This design was run with a modified .lib file in place of the original IHP SG13G2 PDK's. Gate delays, capacitances and power were changed (see the excerpt below), so these are not the results of the original IHP SG13G2. The PDK's .lef, .gds and wire RC files are unchanged.

<file path="src/rtl/countdown_pkg.sv">
`default_nettype none
// ============================================================================
// Module      : countdown_pkg
// Description : Shared types, field codes, BCD limits and BCD step helpers
//               for the countdown timer engine.
// Revision    : 1.0 - initial release
// ============================================================================
package countdown_pkg;

    typedef enum logic [1:0] {
        ST_SET   = 2'd0,
        ST_RUN   = 2'd1,
        ST_PAUSE = 2'd2,
        ST_DONE  = 2'd3
    } state_t;

    localparam logic [1:0] TGT_MIN  = 2'b00;
    localparam logic [1:0] TGT_SEC  = 2'b01;
    localparam logic [1:0] TGT_MS10 = 2'b10;
    localparam logic [1:0] TGT_NONE = 2'b11;

    localparam logic [7:0] MIN_MAX  = 8'h99;
    localparam logic [7:0] SEC_MAX  = 8'h59;
    localparam logic [7:0] MS10_MAX = 8'h99;

    // Two-digit BCD increment, wrapping from max back to 00
    function automatic logic [7:0] bcd_inc(input logic [7:0] v, input logic [7:0] max);
        if (v == max)
            return 8'h00;
        else if (v[3:0] == 4'd9)
            return {v[7:4] + 4'd1, 4'd0};
        else
            return {v[7:4], v[3:0] + 4'd1};
    endfunction

    // Two-digit BCD decrement, wrapping from 00 up to max
    function automatic logic [7:0] bcd_dec(input logic [7:0] v, input logic [7:0] max);
        if (v == 8'h00)
            return max;
        else if (v[3:0] == 4'd0)
            return {v[7:4] - 4'd1, 4'd9};
        else
            return {v[7:4], v[3:0] - 4'd1};
    endfunction

    // Edit-field rotation over min -> sec -> ms_10 -> min
    function automatic logic [1:0] tgt_next(input logic [1:0] t);
        case (t)
            TGT_MIN:  return TGT_SEC;
            TGT_SEC:  return TGT_MS10;
            default:  return TGT_MIN;
        endcase
    endfunction

    function automatic logic [1:0] tgt_prev(input logic [1:0] t);
        case (t)
            TGT_MS10: return TGT_SEC;
            TGT_SEC:  return TGT_MIN;
            default:  return TGT_MS10;
        endcase
    endfunction

endpackage
`default_nettype wire

</file>
<file path="src/rtl/bcd2_field.sv">
`default_nettype none
// ============================================================================
// Module      : bcd2_field
// Description : Two-digit BCD register with run-time modulus, inc/dec with
//               wrap, parallel load and a combinational borrow-out so that
//               several fields can be chained into one down-counter.
// Revision    : 1.0 - initial release
// ============================================================================
module bcd2_field
    import countdown_pkg::*;
(
    input  logic       clk_i,
    input  logic       rst_ni,
    input  logic       load_i,
    input  logic [7:0] load_val_i,
    input  logic [7:0] max_i,
    input  logic       inc_i,
    input  logic       dec_i,
    output logic [7:0] val_o,
    output logic       borrow_o
);

    logic [7:0] val_q;
    logic [7:0] val_d;

    // Next value: load wins; opposing inc/dec cancel each other
    always_comb begin
        val_d = val_q;
        if (load_i)
            val_d = load_val_i;
        else if (inc_i && !dec_i)
            val_d = bcd_inc(val_q, max_i);
        else if (dec_i && !inc_i)
            val_d = bcd_dec(val_q, max_i);
    end

    // A decrement from 00 wraps and asks the next-higher field to borrow
    assign borrow_o = dec_i && !inc_i && !load_i && (val_q == 8'h00);

    // Field register
    always_ff @(posedge clk_i or negedge rst_ni) begin
        if (!rst_ni)
            val_q <= 8'h00;
        else
            val_q <= val_d;
    end

    assign val_o = val_q;

endmodule
`default_nettype wire

</file>
<file path="src/rtl/countdown_core.sv">
`default_nettype none
// ============================================================================
// Module      : countdown_core
// Description : Countdown timer engine. Preset is edited field by field in
//               SET, then counted down in steps of one hundredth every
//               TICK_DIV clocks. The displayed value is always the live
//               counter, which tracks preset edits while in SET, so every
//               output comes straight from a register.
//               Optional build macro COUNTDOWN_AUTO_RELOAD_EN: on reaching
//               zero the preset is reloaded and counting continues, with a
//               one-cycle time_out_o pulse instead of entering DONE.
// Revision    : 1.0 - initial release
// ============================================================================
module countdown_core
    import countdown_pkg::*;
#(
    parameter int TICK_DIV = 1000
) (
    input  logic       clk_core,
    input  logic       rst_n,
    input  logic       left_button,
    input  logic       right_button,
    input  logic       up_button,
    input  logic       down_button,
    input  logic       center_button,
    output logic [7:0] min_o,
    output logic [7:0] sec_o,
    output logic [7:0] ms_10_o,
    output logic       time_out_o,
    output logic [1:0] target
);

    localparam int               c_TICK_W    = (TICK_DIV > 1) ? $clog2(TICK_DIV) : 1;
    localparam logic [c_TICK_W-1:0] c_TICK_LAST = c_TICK_W'(TICK_DIV - 1);

    state_t              state_q;
    logic [1:0]          target_q;
    logic [c_TICK_W-1:0] tick_q;
    logic                time_out_q;

    logic [7:0] w_pre_min, w_pre_sec, w_pre_ms;
    logic [7:0] w_live_min, w_live_sec, w_live_ms;
    logic       w_ms_borrow, w_sec_borrow;
    logic       w_pre_min_borrow_unused, w_pre_sec_borrow_unused;
    logic       w_pre_ms_borrow_unused, w_live_min_borrow_unused;

    // ---- button decode with center > left/right > up/down priority ----
    logic w_set, w_start, w_lr_one, w_nav, w_ud_ok, w_inc, w_dec;
    logic w_sel_min, w_sel_sec, w_sel_ms;
    logic w_tick_last, w_step, w_zero_reach, w_reload, w_ack, w_live_load;

    assign w_set     = (state_q == ST_SET);
    assign w_start   = w_set && center_button &&
                       ({w_pre_min, w_pre_sec, w_pre_ms} != 24'h000000);
    assign w_lr_one  = left_button ^ right_button;
    assign w_nav     = w_set && !w_start && w_lr_one;
    assign w_ud_ok   = w_set && !w_start && !w_lr_one;
    assign w_inc     = w_ud_ok && up_button && !down_button;
    assign w_dec     = w_ud_ok && down_button && !up_button;
    assign w_sel_min = (target_q == TGT_MIN);
    assign w_sel_sec = (target_q == TGT_SEC);
    assign w_sel_ms  = (target_q == TGT_MS10);

    assign w_tick_last  = (tick_q == c_TICK_LAST);
    assign w_step       = (state_q == ST_RUN) && !center_button && w_tick_last;
    assign w_zero_reach = w_step && ({w_live_min, w_live_sec, w_live_ms} == 24'h000001);
`ifdef COUNTDOWN_AUTO_RELOAD_EN
    assign w_reload     = w_zero_reach;
`else
    assign w_reload     = 1'b0;
`endif
    assign w_ack        = (state_q == ST_DONE) && center_button;
    assign w_live_load  = w_start || w_ack || w_reload;

    // ---- preset fields ----
    bcd2_field u_pre_min (
        .clk_i(clk_core), .rst_ni(rst_n), .load_i(1'b0), .load_val_i(8'h00),
        .max_i(MIN_MAX), .inc_i(w_inc && w_sel_min), .dec_i(w_dec && w_sel_min),
        .val_o(w_pre_min), .borrow_o(w_pre_min_borrow_unused)
    );
    bcd2_field u_pre_sec (
        .clk_i(clk_core), .rst_ni(rst_n), .load_i(1'b0), .load_val_i(8'h00),
        .max_i(SEC_MAX), .inc_i(w_inc && w_sel_sec), .dec_i(w_dec && w_sel_sec),
        .val_o(w_pre_sec), .borrow_o(w_pre_sec_borrow_unused)
    );
    bcd2_field u_pre_ms (
        .clk_i(clk_core), .rst_ni(rst_n), .load_i(1'b0), .load_val_i(8'h00),
        .max_i(MS10_MAX), .inc_i(w_inc && w_sel_ms), .dec_i(w_dec && w_sel_ms),
        .val_o(w_pre_ms), .borrow_o(w_pre_ms_borrow_unused)
    );

    // ---- live counter: mirrors edits in SET, chained borrow while running ----
    bcd2_field u_live_ms (
        .clk_i(clk_core), .rst_ni(rst_n), .load_i(w_live_load), .load_val_i(w_pre_ms),
        .max_i(MS10_MAX), .inc_i(w_inc && w_sel_ms),
        .dec_i((w_dec && w_sel_ms) || w_step),
        .val_o(w_live_ms), .borrow_o(w_ms_borrow)
    );
    bcd2_field u_live_sec (
        .clk_i(clk_core), .rst_ni(rst_n), .load_i(w_live_load), .load_val_i(w_pre_sec),
        .max_i(SEC_MAX), .inc_i(w_inc && w_sel_sec),
        .dec_i((w_dec && w_sel_sec) || (w_step && w_ms_borrow)),
        .val_o(w_live_sec), .borrow_o(w_sec_borrow)
    );
    bcd2_field u_live_min (
        .clk_i(clk_core), .rst_ni(rst_n), .load_i(w_live_load), .load_val_i(w_pre_min),
        .max_i(MIN_MAX), .inc_i(w_inc && w_sel_min),
        .dec_i((w_dec && w_sel_min) || (w_step && w_sec_borrow)),
        .val_o(w_live_min), .borrow_o(w_live_min_borrow_unused)
    );

    // Mode FSM with tick divider, edit target and time-out flag
    always_ff @(posedge clk_core or negedge rst_n) begin
        if (!rst_n) begin
            state_q    <= ST_SET;
            target_q   <= TGT_MIN;
            tick_q     <= '0;
            time_out_q <= 1'b0;
        end else begin
`ifdef COUNTDOWN_AUTO_RELOAD_EN
            time_out_q <= 1'b0;
`endif
            case (state_q)
                ST_SET: begin
                    if (w_start) begin
                        state_q  <= ST_RUN;
                        target_q <= TGT_NONE;
                        tick_q   <= '0;
                    end else if (w_nav) begin
                        target_q <= right_button ? tgt_next(target_q) : tgt_prev(target_q);
                    end
                end
                ST_RUN: begin
                    if (center_button) begin
                        state_q <= ST_PAUSE;
                    end else if (w_tick_last) begin
                        tick_q <= '0;
                        if (w_zero_reach) begin
                            time_out_q <= 1'b1;
`ifndef COUNTDOWN_AUTO_RELOAD_EN
                            state_q    <= ST_DONE;
`endif
                        end
                    end else begin
                        tick_q <= tick_q + c_TICK_W'(1);
                    end
                end
                ST_PAUSE: begin
                    if (center_button)
                        state_q <= ST_RUN;
                end
                ST_DONE: begin
                    if (center_button) begin
                        state_q    <= ST_SET;
                        target_q   <= TGT_MIN;
                        time_out_q <= 1'b0;
                    end
                end
                default: state_q <= ST_SET;
            endcase
        end
    end

    assign min_o      = w_live_min;
    assign sec_o      = w_live_sec;
    assign ms_10_o    = w_live_ms;
    assign time_out_o = time_out_q;
    assign target     = target_q;

endmodule
`default_nettype wire

</file>
<file path="config.mk">
export PLATFORM = ihp-sg13g2
export DESIGN_NAME = countdown_core
export DESIGN_NICKNAME = d
export VERILOG_FILES = /design/src/rtl/countdown_pkg.sv /design/src/rtl/bcd2_field.sv /design/src/rtl/countdown_core.sv
export SDC_FILE = /design/constraint.sdc
export NUM_CORES = 1
export LEC_CHECK = 0
export BUFFER_PORTS_ARGS = -buffer_cell sg13g2_buf_2
export CORE_MARGIN = 17
export CORE_UTILIZATION = 58
export DETAILED_ROUTE_END_ITERATION = 10
export GPL_TIMING_DRIVEN = 0
export LIB_FILES = /design/modified/sg13g2_stdcell_typ_1p20V_25C.lib
export MAX_ROUTING_LAYER = Metal4
export PLACE_DENSITY = 0.78
export SLEW_MARGIN = 20
export SYNTH_ARGS = -nofsm -noshare
export SYNTH_HDL_FRONTEND = slang
export SYNTH_HIERARCHICAL = 1
export SYNTH_SLANG_ARGS = --single-unit
</file>
<file path="constraint.sdc">
create_clock -name clk_core -period 5 [get_ports clk_core]
set_input_delay 0.75 -clock clk_core [delete_from_list [all_inputs] [get_ports clk_core]]
set_output_delay 0.75 -clock clk_core [all_outputs]
set_load 0.1 [all_outputs]
</file>
<file path="ihp-sg13g2_excerpts/config.mk">
# Excerpt of ihp-sg13g2/config.mk
# The design's config.mk overrides what is set with ?=.
export DONT_USE_CELLS += \
sg13g2_lgcp_1 \
sg13g2_sighold \
sg13g2_slgcp_1 \
sg13g2_dfrbp_2
export IO_PLACER_V ?= Metal2
export IO_PLACER_H ?= Metal3
export MIN_ROUTING_LAYER    ?= Metal2
export MAX_ROUTING_LAYER    ?= Metal5
</file>
<file path="ihp-sg13g2_excerpts/tech.lef">
# Excerpt of ihp-sg13g2/lef/sg13g2_tech.lef
LAYER Metal2
  TYPE ROUTING ;
  DIRECTION VERTICAL ;
  PITCH 0.48 ;
  WIDTH 0.20 ;
END Metal2
LAYER Metal3
  TYPE ROUTING ;
  DIRECTION HORIZONTAL ;
  PITCH 0.42 ;
  WIDTH 0.20 ;
END Metal3
LAYER Metal4
  TYPE ROUTING ;
  DIRECTION VERTICAL ;
  PITCH 0.48 ;
  WIDTH 0.20 ;
END Metal4
LAYER Metal5
  TYPE ROUTING ;
  DIRECTION HORIZONTAL ;
  PITCH 0.42 ;
  WIDTH 0.20 ;
END Metal5
# Excerpt of ihp-sg13g2/lef/sg13g2_stdcell.lef
SITE CoreSite
  CLASS CORE ;
  SIZE 0.48 BY 3.78 ;
END CoreSite
</file>
<file path="ihp-sg13g2_excerpts/setRC.tcl">
# Excerpt of ihp-sg13g2/setRC.tcl
# Resistance in kohm and capacitance in pF, per um of wire. Final timing uses extracted values instead.
set_layer_rc -layer Metal2 -resistance 2.53519E-03 -capacitance 1.69121E-04
set_layer_rc -layer Metal3 -resistance 1.54329E-03 -capacitance 1.82832E-04
set_layer_rc -layer Metal4 -resistance 6.31424E-04 -capacitance 1.66454E-04
set_layer_rc -layer Metal5 -resistance 6.84051E-04 -capacitance 8.57431E-05
set_wire_rc -signal -resistance 2.07259E-03 -capacitance 1.73072E-04
set_wire_rc -clock -resistance 2.48603E-03 -capacitance 1.44812E-04
</file>
<file path="ihp-sg13g2_excerpts/modified/cells.lib">
/* modified .lib (not the original values) */
/* An excerpt, not the whole library; the values are the modified ones that the flow read. Cells:
   for some kinds of gate, the type with the most instances after synthesis of run 1. Some cells of
   the worst setup path after synthesis of run 1 are included. Delay tables are given for some arcs
   of that path, cut to the rows and columns near its slews and loads. Of an arc's conditions, only
   those that set its delay on the path are kept. Further tables are examples, with their first few
   index points only. Everything else is left out. */
/* /design/modified/sg13g2_stdcell_typ_1p20V_25C.lib (modified) */
library (sg13g2_stdcell_typ_1p20V_25C) {
  delay_model : table_lookup;
  capacitive_load_unit (1,pf);
  leakage_power_unit : "1pW";
  time_unit : "1ns";
  voltage_unit : "1V";
  nom_voltage : 1.2;
  power_lut_template (POWER_7x7ds1) {
    variable_1 : input_transition_time;
    variable_2 : total_output_net_capacitance;
  }
  lu_table_template (TIMING_DELAY_7x7ds1) {
    variable_1 : input_net_transition;
    variable_2 : total_output_net_capacitance;
  }
  power_lut_template (passive_POWER_7x1ds1) {
    variable_1 : input_transition_time;
  }
  cell (sg13g2_a21oi_1) {
    area : 9.072;
    cell_leakage_power : 231.244;
    pin (Y) {
      direction : "output";
      function : "!((A1*A2)+B1)";
    }
    pin (A1) {
      direction : "input";
      capacitance : 0.00213988;
      rise_capacitance : 0.00212;
      fall_capacitance : 0.00215976;
    }
    pin (A2) {
      direction : "input";
      capacitance : 0.00216514;
      rise_capacitance : 0.00219803;
      fall_capacitance : 0.00213224;
    }
    pin (B1) {
      direction : "input";
      capacitance : 0.00204359;
      rise_capacitance : 0.00209365;
      fall_capacitance : 0.00199353;
    }
  }
  cell (sg13g2_a221oi_1) {
    area : 14.5152;
    pin (Y) {
      direction : "output";
      function : "!((A1*A2)+(B1*B2)+C1)";
      timing () {
        related_pin : "C1";
        timing_sense : negative_unate;
        timing_type : combinational;
        when : "(A1 * !A2 * !B1 * !B2)";
        cell_fall (TIMING_DELAY_7x7ds1) {
          index_1 ("0.0186, 0.0966, 0.174, 0.3294");
          index_2 ("0.001, 0.0234, 0.039");
          values ( \
            "0.0475792, 0.145431, 0.211339", \
            "0.0954518, 0.23405, 0.305218", \
            "0.121316, 0.300721, 0.384032", \
            "0.155093, 0.401291, 0.507427" \
          );
        }
      }
    }
    pin (A1) {
      direction : "input";
      capacitance : 0.00210625;
      rise_capacitance : 0.00208829;
      fall_capacitance : 0.00212421;
    }
    pin (A2) {
      direction : "input";
      capacitance : 0.00213175;
      rise_capacitance : 0.00216604;
      fall_capacitance : 0.00209747;
    }
    pin (B1) {
      direction : "input";
      capacitance : 0.00207642;
      rise_capacitance : 0.00207051;
      fall_capacitance : 0.00208232;
    }
    pin (B2) {
      direction : "input";
      capacitance : 0.00214462;
      rise_capacitance : 0.00219053;
      fall_capacitance : 0.00209872;
    }
    pin (C1) {
      direction : "input";
      capacitance : 0.00202769;
      rise_capacitance : 0.00208269;
      fall_capacitance : 0.00197269;
    }
  }
  cell (sg13g2_and2_1) {
    area : 9.072;
    cell_leakage_power : 199.535;
    pin (X) {
      direction : "output";
      function : "(A*B)";
      timing () {
        related_pin : "B";
        timing_sense : positive_unate;
        timing_type : combinational;
        cell_fall (TIMING_DELAY_7x7ds1) {
          index_1 ("0.174, 0.3294, 0.6408");
          index_2 ("0.001, 0.0234, 0.039");
          values ( \
            "0.174041, 0.259, 0.309856", \
            "0.222065, 0.312032, 0.362883", \
            "0.287921, 0.387544, 0.438489" \
          );
        }
      }
    }
    pin (A) {
      direction : "input";
      capacitance : 0.00216118;
      rise_capacitance : 0.00216271;
      fall_capacitance : 0.00215963;
    }
    pin (B) {
      direction : "input";
      capacitance : 0.0021557;
      rise_capacitance : 0.00220107;
      fall_capacitance : 0.00211033;
    }
  }
  cell (sg13g2_buf_1) {
    area : 7.2576;
    cell_leakage_power : 195.261;
    pin (X) {
      direction : "output";
      function : "A";
      timing () {
        related_pin : "A";
        timing_sense : positive_unate;
        timing_type : combinational;
        cell_rise (TIMING_DELAY_7x7ds1) {
          index_1 ("0.0186, 0.0966");
          index_2 ("0.001, 0.0234, 0.039");
          values ( \
            "0.0785274, 0.182198, 0.251048", \
            "0.131099, 0.23578, 0.304742" \
          );
        }
      }
    }
    pin (A) {
      direction : "input";
      capacitance : 0.00165227;
      rise_capacitance : 0.00167369;
      fall_capacitance : 0.00163086;
    }
  }
  cell (sg13g2_dfrbpq_1) {
    area : 48.9888;
    cell_leakage_power : 1148.66;
    pin (Q) {
      direction : "output";
      function : "IQ";
      timing () {
        related_pin : "CLK";
        timing_sense : non_unate;
        timing_type : rising_edge;
        cell_rise (TIMING_DELAY_7x7ds1) {
          index_1 ("0.0186, 0.0966");
          index_2 ("0.001, 0.0234, 0.039");
          values ( \
            "0.189138, 0.268083, 0.320495", \
            "0.234598, 0.314239, 0.366792" \
          );
        }
      }
    }
    pin (CLK) {
      direction : "input";
      capacitance : 0.00238192;
      rise_capacitance : 0.00255364;
      fall_capacitance : 0.00218159;
      internal_power () {
        rise_power (passive_POWER_7x1ds1) {
          index_1 ("0.0186, 0.0966, 0.174");
          values ( \
            "0.0177853, 0.0171634, 0.0172059" \
          );
        }
      }
    }
    pin (D) {
      direction : "input";
      capacitance : 0.00122087;
      rise_capacitance : 0.0012122;
      fall_capacitance : 0.00122956;
    }
    pin (RESET_B) {
      direction : "input";
      capacitance : 0.00437453;
      rise_capacitance : 0.00438307;
      fall_capacitance : 0.00436741;
    }
    ff (IQ,IQN) {
      clear : "RESET_B'";
      clocked_on : "CLK";
      next_state : "D";
    }
  }
  cell (sg13g2_inv_1) {
    area : 5.4432;
    cell_leakage_power : 111.516;
    pin (Y) {
      direction : "output";
      function : "!(A)";
      timing () {
        related_pin : "A";
        timing_sense : negative_unate;
        timing_type : combinational;
        cell_rise (TIMING_DELAY_7x7ds1) {
          index_1 ("0.0186, 0.0966");
          index_2 ("0.001, 0.0234, 0.039");
          values ( \
            "0.0331092, 0.136684, 0.206301", \
            "0.0641318, 0.20508, 0.277471" \
          );
        }
      }
    }
    pin (A) {
      direction : "input";
      capacitance : 0.00212191;
      rise_capacitance : 0.00216021;
      fall_capacitance : 0.00208363;
    }
  }
  cell (sg13g2_mux2_1) {
    area : 18.144;
    cell_leakage_power : 524.702;
    pin (X) {
      direction : "output";
      function : "(!S*A0)+(S*A1)";
      timing () {
        related_pin : "A0";
        timing_sense : positive_unate;
        timing_type : combinational;
        cell_rise (TIMING_DELAY_7x7ds1) {
          index_1 ("0.0186, 0.0966");
          index_2 ("0.001, 0.0234");
          values ( \
            "0.144638, 0.273928", \
            "0.209655, 0.339554" \
          );
        }
      }
    }
    pin (A0) {
      direction : "input";
      capacitance : 0.00189077;
      rise_capacitance : 0.00191965;
      fall_capacitance : 0.00186189;
    }
    pin (A1) {
      direction : "input";
      capacitance : 0.00196153;
      rise_capacitance : 0.00199029;
      fall_capacitance : 0.00193278;
    }
    pin (S) {
      direction : "input";
      capacitance : 0.00343421;
      rise_capacitance : 0.00346568;
      fall_capacitance : 0.00340274;
    }
  }
  cell (sg13g2_nand2_1) {
    area : 7.2576;
    cell_leakage_power : 88.5577;
    pin (Y) {
      direction : "output";
      function : "!(A*B)";
    }
    pin (A) {
      direction : "input";
      capacitance : 0.00282821;
      rise_capacitance : 0.00286909;
      fall_capacitance : 0.00278734;
    }
    pin (B) {
      direction : "input";
      capacitance : 0.00291856;
      rise_capacitance : 0.00303411;
      fall_capacitance : 0.002803;
    }
  }
  cell (sg13g2_nand4_1) {
    area : 10.8864;
    pin (Y) {
      direction : "output";
      function : "!(A*B*C*D)";
      timing () {
        related_pin : "D";
        timing_sense : negative_unate;
        timing_type : combinational;
        cell_fall (TIMING_DELAY_7x7ds1) {
          index_1 ("0.174, 0.3294, 0.6408");
          index_2 ("0.001, 0.0234, 0.039");
          values ( \
            "0.14674, 0.363586, 0.506785", \
            "0.176888, 0.410657, 0.557458", \
            "0.217655, 0.489957, 0.646817" \
          );
        }
      }
    }
    pin (A) {
      direction : "input";
      capacitance : 0.00281361;
      rise_capacitance : 0.00284442;
      fall_capacitance : 0.00278279;
    }
    pin (B) {
      direction : "input";
      capacitance : 0.00295013;
      rise_capacitance : 0.00304484;
      fall_capacitance : 0.00285542;
    }
    pin (C) {
      direction : "input";
      capacitance : 0.00296849;
      rise_capacitance : 0.00307565;
      fall_capacitance : 0.00286133;
    }
    pin (D) {
      direction : "input";
      capacitance : 0.00293935;
      rise_capacitance : 0.00305884;
      fall_capacitance : 0.00281987;
    }
  }
  cell (sg13g2_nor2_1) {
    area : 7.2576;
    cell_leakage_power : 103.654;
    pin (Y) {
      direction : "output";
      function : "!(A+B)";
    }
    pin (A) {
      direction : "input";
      capacitance : 0.00237173;
      rise_capacitance : 0.0023495;
      fall_capacitance : 0.00239396;
    }
    pin (B) {
      direction : "input";
      capacitance : 0.00227687;
      rise_capacitance : 0.00233436;
      fall_capacitance : 0.00221937;
    }
  }
  cell (sg13g2_nor3_1) {
    area : 9.072;
    pin (Y) {
      direction : "output";
      function : "!(A+B+C)";
      timing () {
        related_pin : "C";
        timing_sense : negative_unate;
        timing_type : combinational;
        cell_rise (TIMING_DELAY_7x7ds1) {
          index_1 ("0.0186, 0.0966");
          index_2 ("0.001, 0.0234");
          values ( \
            "0.105542, 0.491334", \
            "0.153462, 0.547814" \
          );
        }
      }
    }
    pin (A) {
      direction : "input";
      capacitance : 0.00234856;
      rise_capacitance : 0.0023167;
      fall_capacitance : 0.00238042;
    }
    pin (B) {
      direction : "input";
      capacitance : 0.00235736;
      rise_capacitance : 0.00234987;
      fall_capacitance : 0.00236487;
    }
    pin (C) {
      direction : "input";
      capacitance : 0.00226103;
      rise_capacitance : 0.00232142;
      fall_capacitance : 0.00220065;
    }
  }
  cell (sg13g2_o21ai_1) {
    area : 9.072;
    cell_leakage_power : 220.354;
    pin (Y) {
      direction : "output";
      function : "!((A1+A2)*B1)";
      timing () {
        related_pin : "B1";
        timing_sense : negative_unate;
        timing_type : combinational;
        when : "(!A1 * A2)";
        cell_rise (TIMING_DELAY_7x7ds1) {
          index_1 ("0.0186, 0.0966");
          index_2 ("0.001, 0.0234, 0.039");
          values ( \
            "0.0296188, 0.117365, 0.176451", \
            "0.056491, 0.166399, 0.22677" \
          );
        }
      }
      internal_power () {
        related_pin : "B1";
        rise_power (POWER_7x7ds1) {
          index_1 ("0.0186, 0.0966");
          index_2 ("0.001, 0.0234");
          values ( \
            "0.00253743, 0.0033069", \
            "0.00230764, 0.00295326" \
          );
        }
      }
    }
    pin (A1) {
      direction : "input";
      capacitance : 0.00236009;
      rise_capacitance : 0.00242493;
      fall_capacitance : 0.00229524;
    }
    pin (A2) {
      direction : "input";
      capacitance : 0.00233842;
      rise_capacitance : 0.00246928;
      fall_capacitance : 0.00220756;
    }
    pin (B1) {
      direction : "input";
      capacitance : 0.00224674;
      rise_capacitance : 0.00230973;
      fall_capacitance : 0.00218375;
    }
  }
  cell (sg13g2_or2_1) {
    area : 9.072;
    cell_leakage_power : 174.64;
    pin (X) {
      direction : "output";
      function : "(A+B)";
      timing () {
        related_pin : "A";
        timing_sense : positive_unate;
        timing_type : combinational;
        cell_rise (TIMING_DELAY_7x7ds1) {
          index_1 ("0.0186, 0.0966");
          index_2 ("0.001, 0.0234");
          values ( \
            "0.0755314, 0.163937", \
            "0.125331, 0.214438" \
          );
        }
      }
    }
    pin (A) {
      direction : "input";
      capacitance : 0.00185156;
      rise_capacitance : 0.00184448;
      fall_capacitance : 0.00185864;
    }
    pin (B) {
      direction : "input";
      capacitance : 0.00172284;
      rise_capacitance : 0.00176172;
      fall_capacitance : 0.00168395;
    }
  }
  cell (sg13g2_tiehi) {
    area : 7.2576;
    cell_leakage_power : 129.487;
    pin (L_HI) {
      direction : "output";
      function : "1";
    }
  }
  cell (sg13g2_xnor2_1) {
    area : 14.5152;
    cell_leakage_power : 210.348;
    pin (Y) {
      direction : "output";
      function : "!(A^B)";
      internal_power () {
        related_pin : "B";
        rise_power (POWER_7x7ds1) {
          index_1 ("0.0186, 0.0966, 0.174");
          index_2 ("0.001, 0.0234, 0.039");
          values ( \
            "0.0117729, 0.011724, 0.0114569", \
            "0.0112739, 0.0115072, 0.0114505", \
            "0.0112821, 0.0115278, 0.0114464" \
          );
        }
      }
    }
    pin (A) {
      direction : "input";
      capacitance : 0.00539692;
      rise_capacitance : 0.00542878;
      fall_capacitance : 0.00536506;
    }
    pin (B) {
      direction : "input";
      capacitance : 0.00488478;
      rise_capacitance : 0.00490523;
      fall_capacitance : 0.00486433;
    }
  }
  cell (sg13g2_xor2_1) {
    area : 14.5152;
    pin (X) {
      direction : "output";
      function : "(A^B)";
      timing () {
        related_pin : "A";
        timing_sense : positive_unate;
        timing_type : combinational;
        when : "!B";
        cell_fall (TIMING_DELAY_7x7ds1) {
          index_1 ("0.0186, 0.0966");
          index_2 ("0.001, 0.0234");
          values ( \
            "0.113954, 0.193947", \
            "0.151557, 0.232868" \
          );
        }
      }
    }
    pin (A) {
      direction : "input";
      capacitance : 0.00551546;
      rise_capacitance : 0.0055811;
      fall_capacitance : 0.0054498;
    }
    pin (B) {
      direction : "input";
      capacitance : 0.00493019;
      rise_capacitance : 0.0050081;
      fall_capacitance : 0.00485227;
    }
  }
}
</file>
# results with the modified .lib
### Cells and area after synthesis of run 1, for the excerpt's cell types

Instances and area
* o21ai_1: count 85, area of all instances 771.1 µm²
* a21oi_1: count 68, area of all instances 616.9 µm²
* dfrbpq_1: count 63, area of all instances 3086.3 µm²
* nor2_1: count 62, area of all instances 450.0 µm²
* nand2_1: count 57, area of all instances 413.7 µm²
* xnor2_1: count 56, area of all instances 812.9 µm²
* inv_1: count 55, area of all instances 299.4 µm²
* nor3_1: count 54, area of all instances 489.9 µm²
* a221oi_1: count 36, area of all instances 522.5 µm²
* buf_1: count 32, area of all instances 232.2 µm²
* and2_1: count 30, area of all instances 272.2 µm²
* nand4_1: count 26, area of all instances 283.0 µm²
* or2_1: count 22, area of all instances 199.6 µm²
* xor2_1: count 9, area of all instances 130.6 µm²
* mux2_1: count 6, area of all instances 108.9 µm²
* tiehi: count 1, area of all instances 7.3 µm²
* types not in the excerpt (19): count 252, area of all instances 3219.8 µm²
* total: count 914, area of all instances 11916.2 µm²

### Worst setup path after synthesis of run 1, arc by arc

OpenSTA, ideal clock, no wires.

* path type: input -> register
* input arrival: 0.7500 ns

Arc by arc
* xor2_1: arc A -> X, transitions fall -> fall, slew at the input 0.0000 ns, load 0.0043 pF, cell delay 0.1166 ns
* nor3_1: arc C -> Y, transitions fall -> rise, slew at the input 0.0568 ns, load 0.0113 pF, cell delay 0.3083 ns
* nand4_1: arc D -> Y, transitions rise -> fall, slew at the input 0.3474 ns, load 0.0069 pF, cell delay 0.2415 ns
* o21ai_1: arc A1 -> Y, transitions fall -> rise, slew at the input 0.1548 ns, load 0.0064 pF, cell delay 0.1688 ns
* nor2b_1: arc B_N -> Y, transitions rise -> rise, slew at the input 0.1241 ns, load 0.0165 pF, cell delay 0.3918 ns
* and3_1: arc C -> X, transitions rise -> rise, slew at the input 0.3111 ns, load 0.0019 pF, cell delay 0.2650 ns
* a21o_1: arc A1 -> X, transitions rise -> rise, slew at the input 0.0477 ns, load 0.0064 pF, cell delay 0.2110 ns
* nor2b_1: arc B_N -> Y, transitions rise -> rise, slew at the input 0.0794 ns, load 0.0165 pF, cell delay 0.3627 ns
* and3_1: arc C -> X, transitions rise -> rise, slew at the input 0.3229 ns, load 0.0029 pF, cell delay 0.2734 ns
* nand2_1: arc A -> Y, transitions rise -> fall, slew at the input 0.0531 ns, load 0.0022 pF, cell delay 0.0529 ns
* o21ai_1: arc B1 -> Y, transitions fall -> rise, slew at the input 0.0371 ns, load 0.0064 pF, cell delay 0.0582 ns
* nor2b_1: arc B_N -> Y, transitions rise -> rise, slew at the input 0.1231 ns, load 0.0165 pF, cell delay 0.3912 ns
* a21oi_2: arc A2 -> Y, transitions rise -> fall, slew at the input 0.3119 ns, load 0.0043 pF, cell delay 0.2260 ns
* and2_1: arc B -> X, transitions fall -> fall, slew at the input 0.1979 ns, load 0.0042 pF, cell delay 0.1936 ns
* a21o_2: arc A2 -> X, transitions fall -> fall, slew at the input 0.0448 ns, load 0.0136 pF, cell delay 0.2999 ns
* nor4_2: arc B -> Y, transitions fall -> rise, slew at the input 0.0886 ns, load 0.0021 pF, cell delay 0.2605 ns
* a221oi_1: arc C1 -> Y, transitions rise -> fall, slew at the input 0.1699 ns, load 0.0012 pF, cell delay 0.1218 ns

* data arrival time: 4.6932 ns
* required time: 4.7978 ns
* setup slack: 0.1046 ns

# results with the modified .lib
==> flow_metrics.tcl, run 1 <==
set metrics [dict create \
    total_power_mw 4.03 \
    dp.cells 1115 \
    wl_per_cell_um 21.2 \
    end_kind "flip-flop" \
    die_w_um 177 \
    violations "max-fanout violations" \
    final_max_slew_viol_count 0 \
    rrSetupSlack_ps 30 \
    metal4WireLength_mm 1.76 \
    clock_latency_ps 430 \
    cts-buffers-inserted 17 \
    finalHoldViolCount 0 \
    cts.path.max_buffers 2 \
    metal2_usage_pct 27.4 \
    timing.rr.end "u_live_min/val_o[3]" \
    holdBufCountCts 0 \
    post-route-period-util_pct 99.3 \
    crit_fanout 6 \
    final_cells 1152 \
    row_count 37 \
    grt_pass1_wl_mm 39.4 \
    grt_util_metal3_pct 15.6 \
    cp_slowest_cell "nor4_2" \
    timing.rr.start "u_pre_min/val_o[4]" \
    start_kind "flip-flop" \
    tapCellCount 0 \
    cts_root_buffer "buf_8" \
    synth_warnings 9 \
    path_cells "nor4_2 -> nand4_1 -> buf_2 -> buf_1 -> o21ai_1 -> nand4_1 -> o21ai_1 -> nor2b_2 -> and3_1 -> a21o_1 -> nor2b_2 -> and3_1 -> nand2_1 -> o21ai_1 -> nor2b_2 -> buf_2 -> buf_8 -> nor3_2 -> o21ai_1 -> a22oi_1 -> or2_1 -> a22oi_1" \
    initial_utilization_pct 59.5 \
    synthesis.area_mm2 0.0119 \
    cts_max_level 4 \
    seq_area_mm2 0.00309 \
    grt_setup_unrepaired "true" \
    worst_pin_slew_ps 682 \
    coreArea_mm2 0.0199 \
    multi_input_area_mm2 0.00766 \
    viasPerCell 6.16 \
    dieArea_mm2 0.0313 \
    fin_crit_ps 4970 \
    cpPeakStageDelay_ps 390 \
    grt-busiest-layer "Metal2" \
    drive_above_1_share_pct 12.2 \
    antenna_cells 0 \
    netlist_instances 910 \
    vias 7096 \
    cp_common_cell "o21ai_1" \
    firstDrtPassIters 5 \
    nets 1160 \
    grt_max_degree 17 \
    cap_violations 0 \
    setup_violations 0 \
    numPortBuffers 32 \
    dr_wl_metal3_mm 10.2 \
    wl_metal2_mm 12.5 \
    critPathKind "reg -> reg" \
    drc 0 \
    die-height_um 177 \
    antenna_found_initial 0 \
    place.gp.congestion 0.564 \
    track_usage_pct 14.6 \
    synth.avg_cell_area_um2 13.0 \
    reg2reg_depth 22 \
    cts.clk_slew.worst_paths_ps 40 \
    p_per_area_mw_per_mm2 279 \
    fin_worst_skew_ps 13.3 \
    slew_headroom_pct 72.8 \
    critPathArrivalTime_ps 5200 \
    routed_wl_mm 24.5 \
    cts_tree "built" \
    hold_depth 1 \
    crit_required_ps 5240 \
    fmax_mhz 201 \
    fanout_violations 1 \
    hp-start "tick_q[2]" \
    dp_hpwl_mm 18.7 \
    whs_ps 379 \
    pin_count 34 \
    leakage_nw 847 \
    hold_path_class "reg -> reg" \
    cts_sinks 63 \
    drtIter0Drc 531 \
    path_buf_inv 4 \
    final_antenna_net_count 0 \
    fillerInstances 981 \
    status "finished, violations left" \
    whs_endpoint "tick_q[2]" \
    area_growth_pct 21.7 \
    grt_use_metal4_pct 0.288 \
    cpLargestDelayFamily "simple AND/OR/NAND/NOR gates" \
    grt_overflow 0 \
    grt_pass1_vias 6526 \
    ir_drop_mv 5.02 \
]
-- worst max path at each step --
stage | startpoint | to | cells past startpoint
6_report | u_pre_min/val_o[4] | u_live_min/val_o[3] | 22
3_3_place_gp | right_button | u_live_min/val_o[7] | 18
3_5_place_dp | center_button | u_live_min/val_o[7] | 20
2_1_floorplan | right_button | u_live_min/val_o[7] | 17
5_1_grt | u_pre_sec/val_o[4] | u_live_min/val_o[2] | 22
4_1_cts | u_pre_sec/val_o[4] | u_live_min/val_o[7] | 22
-- power by group --
group	internal, mW	switching (mW)
registers	1.41	0.0946
logic	0.745	0.865
clock network	0.758	0.158
-- state kept, by name, indices dropped and copies added (netlist names) --
| name | cells |
|---|---|
| target | 2 |
| state_q | 2 |
| u_live_ms/val_o | 8 |
| u_pre_sec/val_o | 8 |
| time_out_o | 1 |
| tick_q | 10 |
| u_live_sec/val_o | 8 |
| u_pre_ms/val_o | 8 |
| u_pre_min/val_o | 8 |
| u_live_min/val_o | 8 |
-- timing repair --
action,in CTS,in global routing
pin swaps,3,14
endpoints found under the setup margin,11,9
setup buffers,6,13
gates cloned,0,0
resized for setup,9,18
-- metrics by stage --
stage / setup WS [ps] / cell area (um^2) / utilization, % / TNS [ps]
finish: 34.8 / 14400 / 72.4 / 0
global route: -241 / 14400 / 72.4 / -1320
CTS: 57.6 / 14300 / 71.5 / 0
detailed placement: -936 / 13400 / 67.3 / -6360
global placement: -880 / 13100 / 65.8 / -5580
floorplan: 139 / 12800 / - / 0
-- layer usage --
| metal | part of all wire [%] | vias to the layer above |
|---|---|---|
| Metal4 | 7.2 | 0 |
| Metal3 | 42 | 299 |
| Metal5 | 0 | - |
| Metal2 | 51 | 3122 |
| Metal1 | - | 3675 |
-- placed cells by master, fill, tap and decap left out, types with 16 or more instances in the layout --
master    count
a21oi_1      64
buf_8        27
buf_1        86
a22oi_1      20
o21ai_1      85
tiehi        48
a221oi_1     36
nand2b_1     25
nand4_1      26
nor2b_1      23
or2_1        22
nor3_1       52
nand2_1      57
inv_1        54
buf_2        43
nor4_2       20
and2_1       30
nor2_1       60
nor4_1       37
tielo        87
nand3_1      30
buf_16       16
xnor2_1      56
dfrbpq_1     59
-- layout make-up --
| cell class | count | area share [%] |
|---|---|---|
| Clock buffer | 18 | 5.29 |
| Multi-Input combinational cell | 725 | 53.0 |
| Sequential cell | 63 | 21.4 |
| Buffer | 65 | 6.09 |
| Inverter | 55 | 2.09 |
| Timing Repair Buffer | 91 | 5.28 |
| Tie cell | 135 | 6.79 |
(Power assumes the default switching activity.)
==> inputs of run 2 (changes only) <==
--- a/config.mk
+++ b/config.mk
@@ -7,14 +7,13 @@
 export LEC_CHECK = 0
 export BUFFER_PORTS_ARGS = -buffer_cell sg13g2_buf_2
 export CORE_MARGIN = 17
-export CORE_UTILIZATION = 58
+export CORE_UTILIZATION = 56
 export DETAILED_ROUTE_END_ITERATION = 10
 export GPL_TIMING_DRIVEN = 0
 export LIB_FILES = /design/modified/sg13g2_stdcell_typ_1p20V_25C.lib
 export MAX_ROUTING_LAYER = Metal4
-export PLACE_DENSITY = 0.78
+export PLACE_DENSITY = 0.76
 export SLEW_MARGIN = 20
 export SYNTH_ARGS = -nofsm -noshare
 export SYNTH_HDL_FRONTEND = slang
-export SYNTH_HIERARCHICAL = 1
 export SYNTH_SLANG_ARGS = --single-unit
# results with the modified .lib
==> flow_metrics.tcl, run 2 <==
set metrics [dict create \
    dr_wl_metal3_mm 8.60 \
    syn-num-nets 719 \
    holdBufCountCts 0 \
    netlist_instances 712 \
    cts_sinks 63 \
    hold_depth 1 \
    cts-buffers-inserted 17 \
    grt_pass1_vias 5297 \
    setup_violations 0 \
    whs_endpoint "tick_q[9]" \
    wl_metal2_mm 9.50 \
    path_buf_inv 8 \
    ys_dominant_reg_cell "dfrbpq_1" \
    routed_wl_mm 19.5 \
    metal4WireLength_mm 1.38 \
    cp-startpoint "u_pre_sec.val_o[0]" \
    dp_hpwl_mm 15.2 \
    fillerInstances 858 \
    cp_slowest_cell "nor4_2" \
    clock_latency_ps 520 \
    cpLargestDelayFamily "simple AND/OR/NAND/NOR gates" \
    start_kind "flip-flop" \
    ir_drop_mv 3.69 \
    fmax_mhz 228 \
    grt_max_degree 17 \
    final_common_cell "buf_1" \
    final_util_pct 64.9 \
    tapCellCount 0 \
    numPortBuffers 31 \
    synth-seq-area-share_pct 32.7 \
    finalHoldViolCount 0 \
    grt_pass1_wl_mm 32.2 \
    viasPerCell 6.82 \
    fanout_violations 1 \
    leakage_nw 854 \
    layout_common_cells "buf_1 (105), o21ai_1 (95), dfrbpq_1 (63)" \
    setup_tns_ps 0 \
    pwr-share-comb_pct 37.3 \
    dieArea_mm2 0.0269 \
    crit_required_ps 5370 \
    hold_path_class "reg -> reg" \
    ys_top_cells_by_count "o21ai_1 (95), dfrbpq_1 (63), nand2_1 (57)" \
    ys_ff_latch 63 \
    rrSetupSlack_ps 620 \
    synth_most_common_cell "o21ai_1" \
    reg2reg_depth 16 \
    yosysUniqueCellTypes 38 \
    final_antenna_net_count 0 \
    top_layer_used "Metal4" \
    crit_fanout 8 \
    violations "max-fanout violations" \
    timing.rr.start "u_pre_sec.val_o[0]" \
    end_kind "flip-flop" \
    vias 5527 \
    fin_worst_skew_ps 5.50 \
    synth_warnings 1 \
    largest-register "tick_q" \
    coreArea_mm2 0.0162 \
    wl_per_cell_um 24.0 \
    grt_overflow 0 \
    swShare_pct 26.3 \
    antenna_cells 0 \
    drive_above_1_share_pct 11.6 \
    area_growth_pct 11.1 \
    antenna_found_initial 0 \
    largest_reg_flops 10 \
    synth_largest_area_cell "dfrbpq_1" \
    cts_max_level 4 \
    die_w_um 164 \
    pwr-share-clk_pct 16.9 \
    worst_pin_slew_ps 627 \
    track_usage_pct 14.1 \
    final_cells 811 \
    status "finished, violations left" \
    timing.rr.end "u_pre_ms.val_o[5]" \
    cts_tree "built" \
    cts.clk_slew.worst_paths_ps 50 \
    cap_violations 0 \
    postCtsSetupBuffers 0 \
    row_count 33 \
    drc 0 \
    cpPeakStageDelay_ps 510 \
    pwr-share-seq_pct 45.8 \
    firstDrtPassIters 5 \
    place.gp.congestion 0.604 \
    drtIter0Drc 520 \
    dp.cells 793 \
    die-height_um 164 \
    cts_root_buffer "buf_4" \
    synth_top_area_share_pct 32.7 \
    total_power_mw 3.07 \
    critPathKind "reg -> reg" \
    p_int_mw 2.26 \
    grt_setup_unrepaired "false" \
    nets 819 \
    fin_crit_ps 4380 \
    path_cells "buf_16 -> buf_1 -> nor4_2 -> and4_1 -> buf_8 -> a21o_2 -> buf_8 -> buf_16 -> buf_1 -> nand4_1 -> buf_4 -> buf_1 -> nand2b_2 -> nor3_2 -> nor2b_1 -> mux2_1" \
    p_per_area_mw_per_mm2 292 \
    synthesis.area_mm2 0.00945 \
    post-route-period-util_pct 87.6 \
    hp-start "tick_q[9]" \
    pin_count 34 \
    initial_utilization_pct 58.5 \
    critPathArrivalTime_ps 4750 \
    post_cts_resized 0 \
    cp_common_cell "buf_1" \
    slew_headroom_pct 75.0 \
    p_sw_mw 0.806 \
    final_max_slew_viol_count 0 \
    cts.path.max_buffers 2 \
    synth.avg_cell_area_um2 13.3 \
    synth.area.top_cells "dfrbpq_1 (33%), o21ai_1 (9.1%), a21oi_1 (4.8%)" \
]
==> run 2: worst max path at each step <==
stage | to | slack (ps) | cells past startpoint
floorplan | u_pre_ms.val_o[5] | 1960 | 10
global placement | u_pre_ms.val_o[5] | 1410 | 10
detailed placement | u_pre_ms.val_o[5] | 700 | 16
CTS | u_pre_ms.val_o[5] | 650 | 16
global route | u_pre_ms.val_o[5] | 280 | 16
finish | u_pre_ms.val_o[5] | 620 | 16
==> run 2: cell families (layout without fill, tap and decap cells) <==
logic type	count (synthesis)	count (layout)	synth area share, %
compound gates	191	191	20.0
xor+xnor	25	25	3.84
mux	8	8	1.96
simple gates	300	300	29.3
buf+inv	125	224	12.2
flops	63	63	32.7
==> run 2: final cells by class <==
| type | count | area (um^2) | share of cell area [%] |
|---|---|---|---|
| Clock buffer | 18 | 406 | 3.87 |
| Inverter | 36 | 196 | 1.87 |
| Sequential cell | 63 | 3090 | 29.4 |
| Timing Repair Buffer | 81 | 644 | 6.13 |
| Buffer | 89 | 960 | 9.14 |
| Multi-Input combinational cell | 524 | 5210 | 49.6 |
==> run 2: layer usage <==
layer / GRT usage (%) / up-vias
Metal2: 26.2 / 2513
Metal1: - / 2715
Metal3: 15.5 / 299
Metal5: - / -
Metal4: 0.0339 / 0
==> run 2: worst reg2reg max path, stage delays in order, from the launching register on <==
cell and delay (ps):
dfrbpq_1 250, buf_16 140, buf_1 200, nor4_2 510
and4_1 380, buf_8 160, a21o_2 200, buf_8 140
buf_16 110, buf_1 270, nand4_1 190, buf_4 200
buf_1 250, nand2b_2 230, nor3_2 400, nor2b_1 360
mux2_1 240
==> run 2: stage by stage <==
stage	hold slack, ps	instance area, um^2	setup slack [ps]
floorplan	313	9450	1960
global placement	333	9730	1410
detailed placement	347	10100	699
CTS	361	10500	651
global route	392	10500	276
finish	358	10500	620
==> run 2: power groups by stage <==
stage,sequential [mW],combinational [mW],clock [mW]
2_1_floorplan,1.64,0.654,0
3_3_place_gp,1.42,1.07,0
3_5_place_dp,1.43,1.13,0
4_1_cts,1.41,1.14,0.525
5_1_grt,1.42,1.23,0.546
6_report,1.41,1.15,0.518
==> inputs of run 3 (changes only) <==
--- a/config.mk
+++ b/config.mk
@@ -7,12 +7,11 @@
 export LEC_CHECK = 0
 export BUFFER_PORTS_ARGS = -buffer_cell sg13g2_buf_2
 export CORE_MARGIN = 17
-export CORE_UTILIZATION = 56
+export CORE_UTILIZATION = 35
 export DETAILED_ROUTE_END_ITERATION = 10
-export GPL_TIMING_DRIVEN = 0
 export LIB_FILES = /design/modified/sg13g2_stdcell_typ_1p20V_25C.lib
 export MAX_ROUTING_LAYER = Metal4
-export PLACE_DENSITY = 0.76
+export PLACE_DENSITY = 0.51
 export SLEW_MARGIN = 20
 export SYNTH_ARGS = -nofsm -noshare
 export SYNTH_HDL_FRONTEND = slang
# results with the modified .lib
==> flow_metrics.tcl, run 3 (synthesis gave the netlist of run 2 again) <==
set metrics [dict create \
    status "finished, violations left" \
    violations "max-fanout violations" \
    cpLargestDelayFamily "simple AND/OR/NAND/NOR gates" \
    cts.path.max_buffers 2 \
    tapCellCount 0 \
    dp.cells 714 \
    path_cells "nor4_2 -> and4_1 -> a21o_2 -> buf_1 -> nand3_1 -> buf_1 -> nor2_1 -> mux4_1 -> a21o_1" \
    hold_path_class "reg -> reg" \
    fmax_mhz 266 \
    grt_setup_unrepaired "false" \
    drtIter0Drc 308 \
    nets 740 \
    ir_drop_mv 3.42 \
    die-height_um 198 \
    hp-start "tick_q[6]" \
    holdBufCountCts 0 \
    hold_depth 1 \
    largest-register "tick_q" \
    fillerInstances 1700 \
    grt_pass1_wl_mm 30.7 \
    start_kind "flip-flop" \
    worst_pin_slew_ps 669 \
    post-route-period-util_pct 75.2 \
    row_count 42 \
    drc 0 \
    dp_hpwl_mm 14.7 \
    post_cts_resized 0 \
    largest_reg_flops 10 \
    vias 4992 \
    antenna_found_initial 0 \
    postCtsSetupBuffers 0 \
    cts_root_buffer "buf_8" \
    cts_tree "built" \
    cts_sinks 63 \
    path_buf_inv 2 \
    die_w_um 198 \
    final_max_slew_viol_count 0 \
    pin_count 34 \
    cts-buffers-inserted 17 \
    drive_above_1_share_pct 8.47 \
    dieArea_mm2 0.0393 \
    timing.rr.end "u_live_sec.val_o[1]" \
    crit_fanout 8 \
    crit_required_ps 5290 \
    initial_utilization_pct 36.4 \
    viasPerCell 6.82 \
    fin_worst_skew_ps 3.46 \
    grt_max_degree 17 \
    grt_overflow 0 \
    slew_headroom_pct 73.3 \
    layout_common_cells "o21ai_1 (95), dfrbpq_1 (63), buf_1 (58)" \
    rrSetupSlack_ps 1240 \
    cts_max_level 4 \
    track_usage_pct 9.19 \
    setup_violations 0 \
    whs_endpoint "tick_q[6]" \
    fanout_violations 1 \
    end_kind "flip-flop" \
    wl_per_cell_um 26.3 \
    final_common_cell "o21ai_1" \
    cap_violations 0 \
    critPathKind "reg -> reg" \
    fin_crit_ps 3760 \
    timing.rr.start "u_pre_sec.val_o[3]" \
    cpPeakStageDelay_ps 500 \
    setup_tns_ps 0 \
    place.gp.congestion 0.589 \
    final_cells 732 \
    clock_latency_ps 440 \
    grt_pass1_vias 4916 \
    leakage_nw 2260 \
    antenna_cells 0 \
    cp_common_cell "buf_1" \
    area_growth_pct 5.55 \
    cts.clk_slew.worst_paths_ps 50 \
    reg2reg_depth 9 \
    routed_wl_mm 19.2 \
    final_antenna_net_count 0 \
    firstDrtPassIters 4 \
    coreArea_mm2 0.0260 \
    finalHoldViolCount 0 \
    critPathArrivalTime_ps 4050 \
    numPortBuffers 33 \
    p_per_area_mw_per_mm2 331 \
    cp_slowest_cell "mux4_1" \
]
## run 3: cell count changes in the layout (fill, tap and decap cells not counted)
cell,delta
buf_8,-19
buf_2,-15
buf_16,+12
buf_1,-47
buf_4,-10
## run 3: cell type report
class | count | area [um^2] | share of cell area (%)
flip-flops and latches | 63 | 3090 | 30.9
clock buffers | 18 | 764 | 7.66
multi-input cells | 524 | 5210 | 52.2
inverters | 36 | 196 | 1.96
repair buffers | 91 | 720 | 7.22
## run 3: stage by stage
| stage | hold WS [ps] | setup slack (ps) | total power [mW] | util [%] | cell area, um^2 |
|---|---|---|---|---|---|
| 3_3_place_gp | 333 | 1260 | 2.40 | 35.4 | 9210 |
| 4_1_cts | 368 | 1300 | 3.32 | 38.4 | 9970 |
| 2_1_floorplan | 313 | 1960 | 2.30 | - | 9450 |
| 3_5_place_dp | 351 | 1340 | 2.40 | 35.4 | 9210 |
| 6_report | 364 | 1240 | 3.31 | 38.4 | 9970 |
| 5_1_grt | 384 | 925 | 3.43 | 38.4 | 9970 |
## run 3: per-layer routing
metal	vias to the layer above	global-route usage (%)	wire [um]
Metal5	-	-	0
Metal4	0	0.0338	442
Metal3	85	11.0	8960
Metal2	2353	16.0	9820
Metal1	2554	-	-
## run 3: worst max-delay path by stage
stage	start	to	slack [ps]	cells past startpoint
5_1_grt	u_pre_sec.val_o[3]	u_live_sec.val_o[1]	920	9
3_3_place_gp	u_pre_ms.val_o[1]	u_live_sec.val_o[1]	1260	9
6_report	u_pre_sec.val_o[3]	u_live_sec.val_o[1]	1240	9
2_1_floorplan	right_button	u_pre_ms.val_o[5]	1960	10
3_5_place_dp	right_button	u_live_sec.val_o[1]	1340	9
4_1_cts	u_pre_ms.val_o[1]	u_live_sec.val_o[6]	1300	10
## run 3: worst reg2reg max path, delay by kind of cell (launching register included)
kind / cells / stage delay, ps
simple gates: 4 / 1680
buf+inv: 2 / 600
compound gates: 2 / 530
mux: 1 / 500
flops: 1 / 290
## run 3: power by group
group	switching [mW]	total, mW	internal, mW
registers	0.106	1.48	1.37
logic	0.547	0.906	0.360
clock network	0.160	0.921	0.759
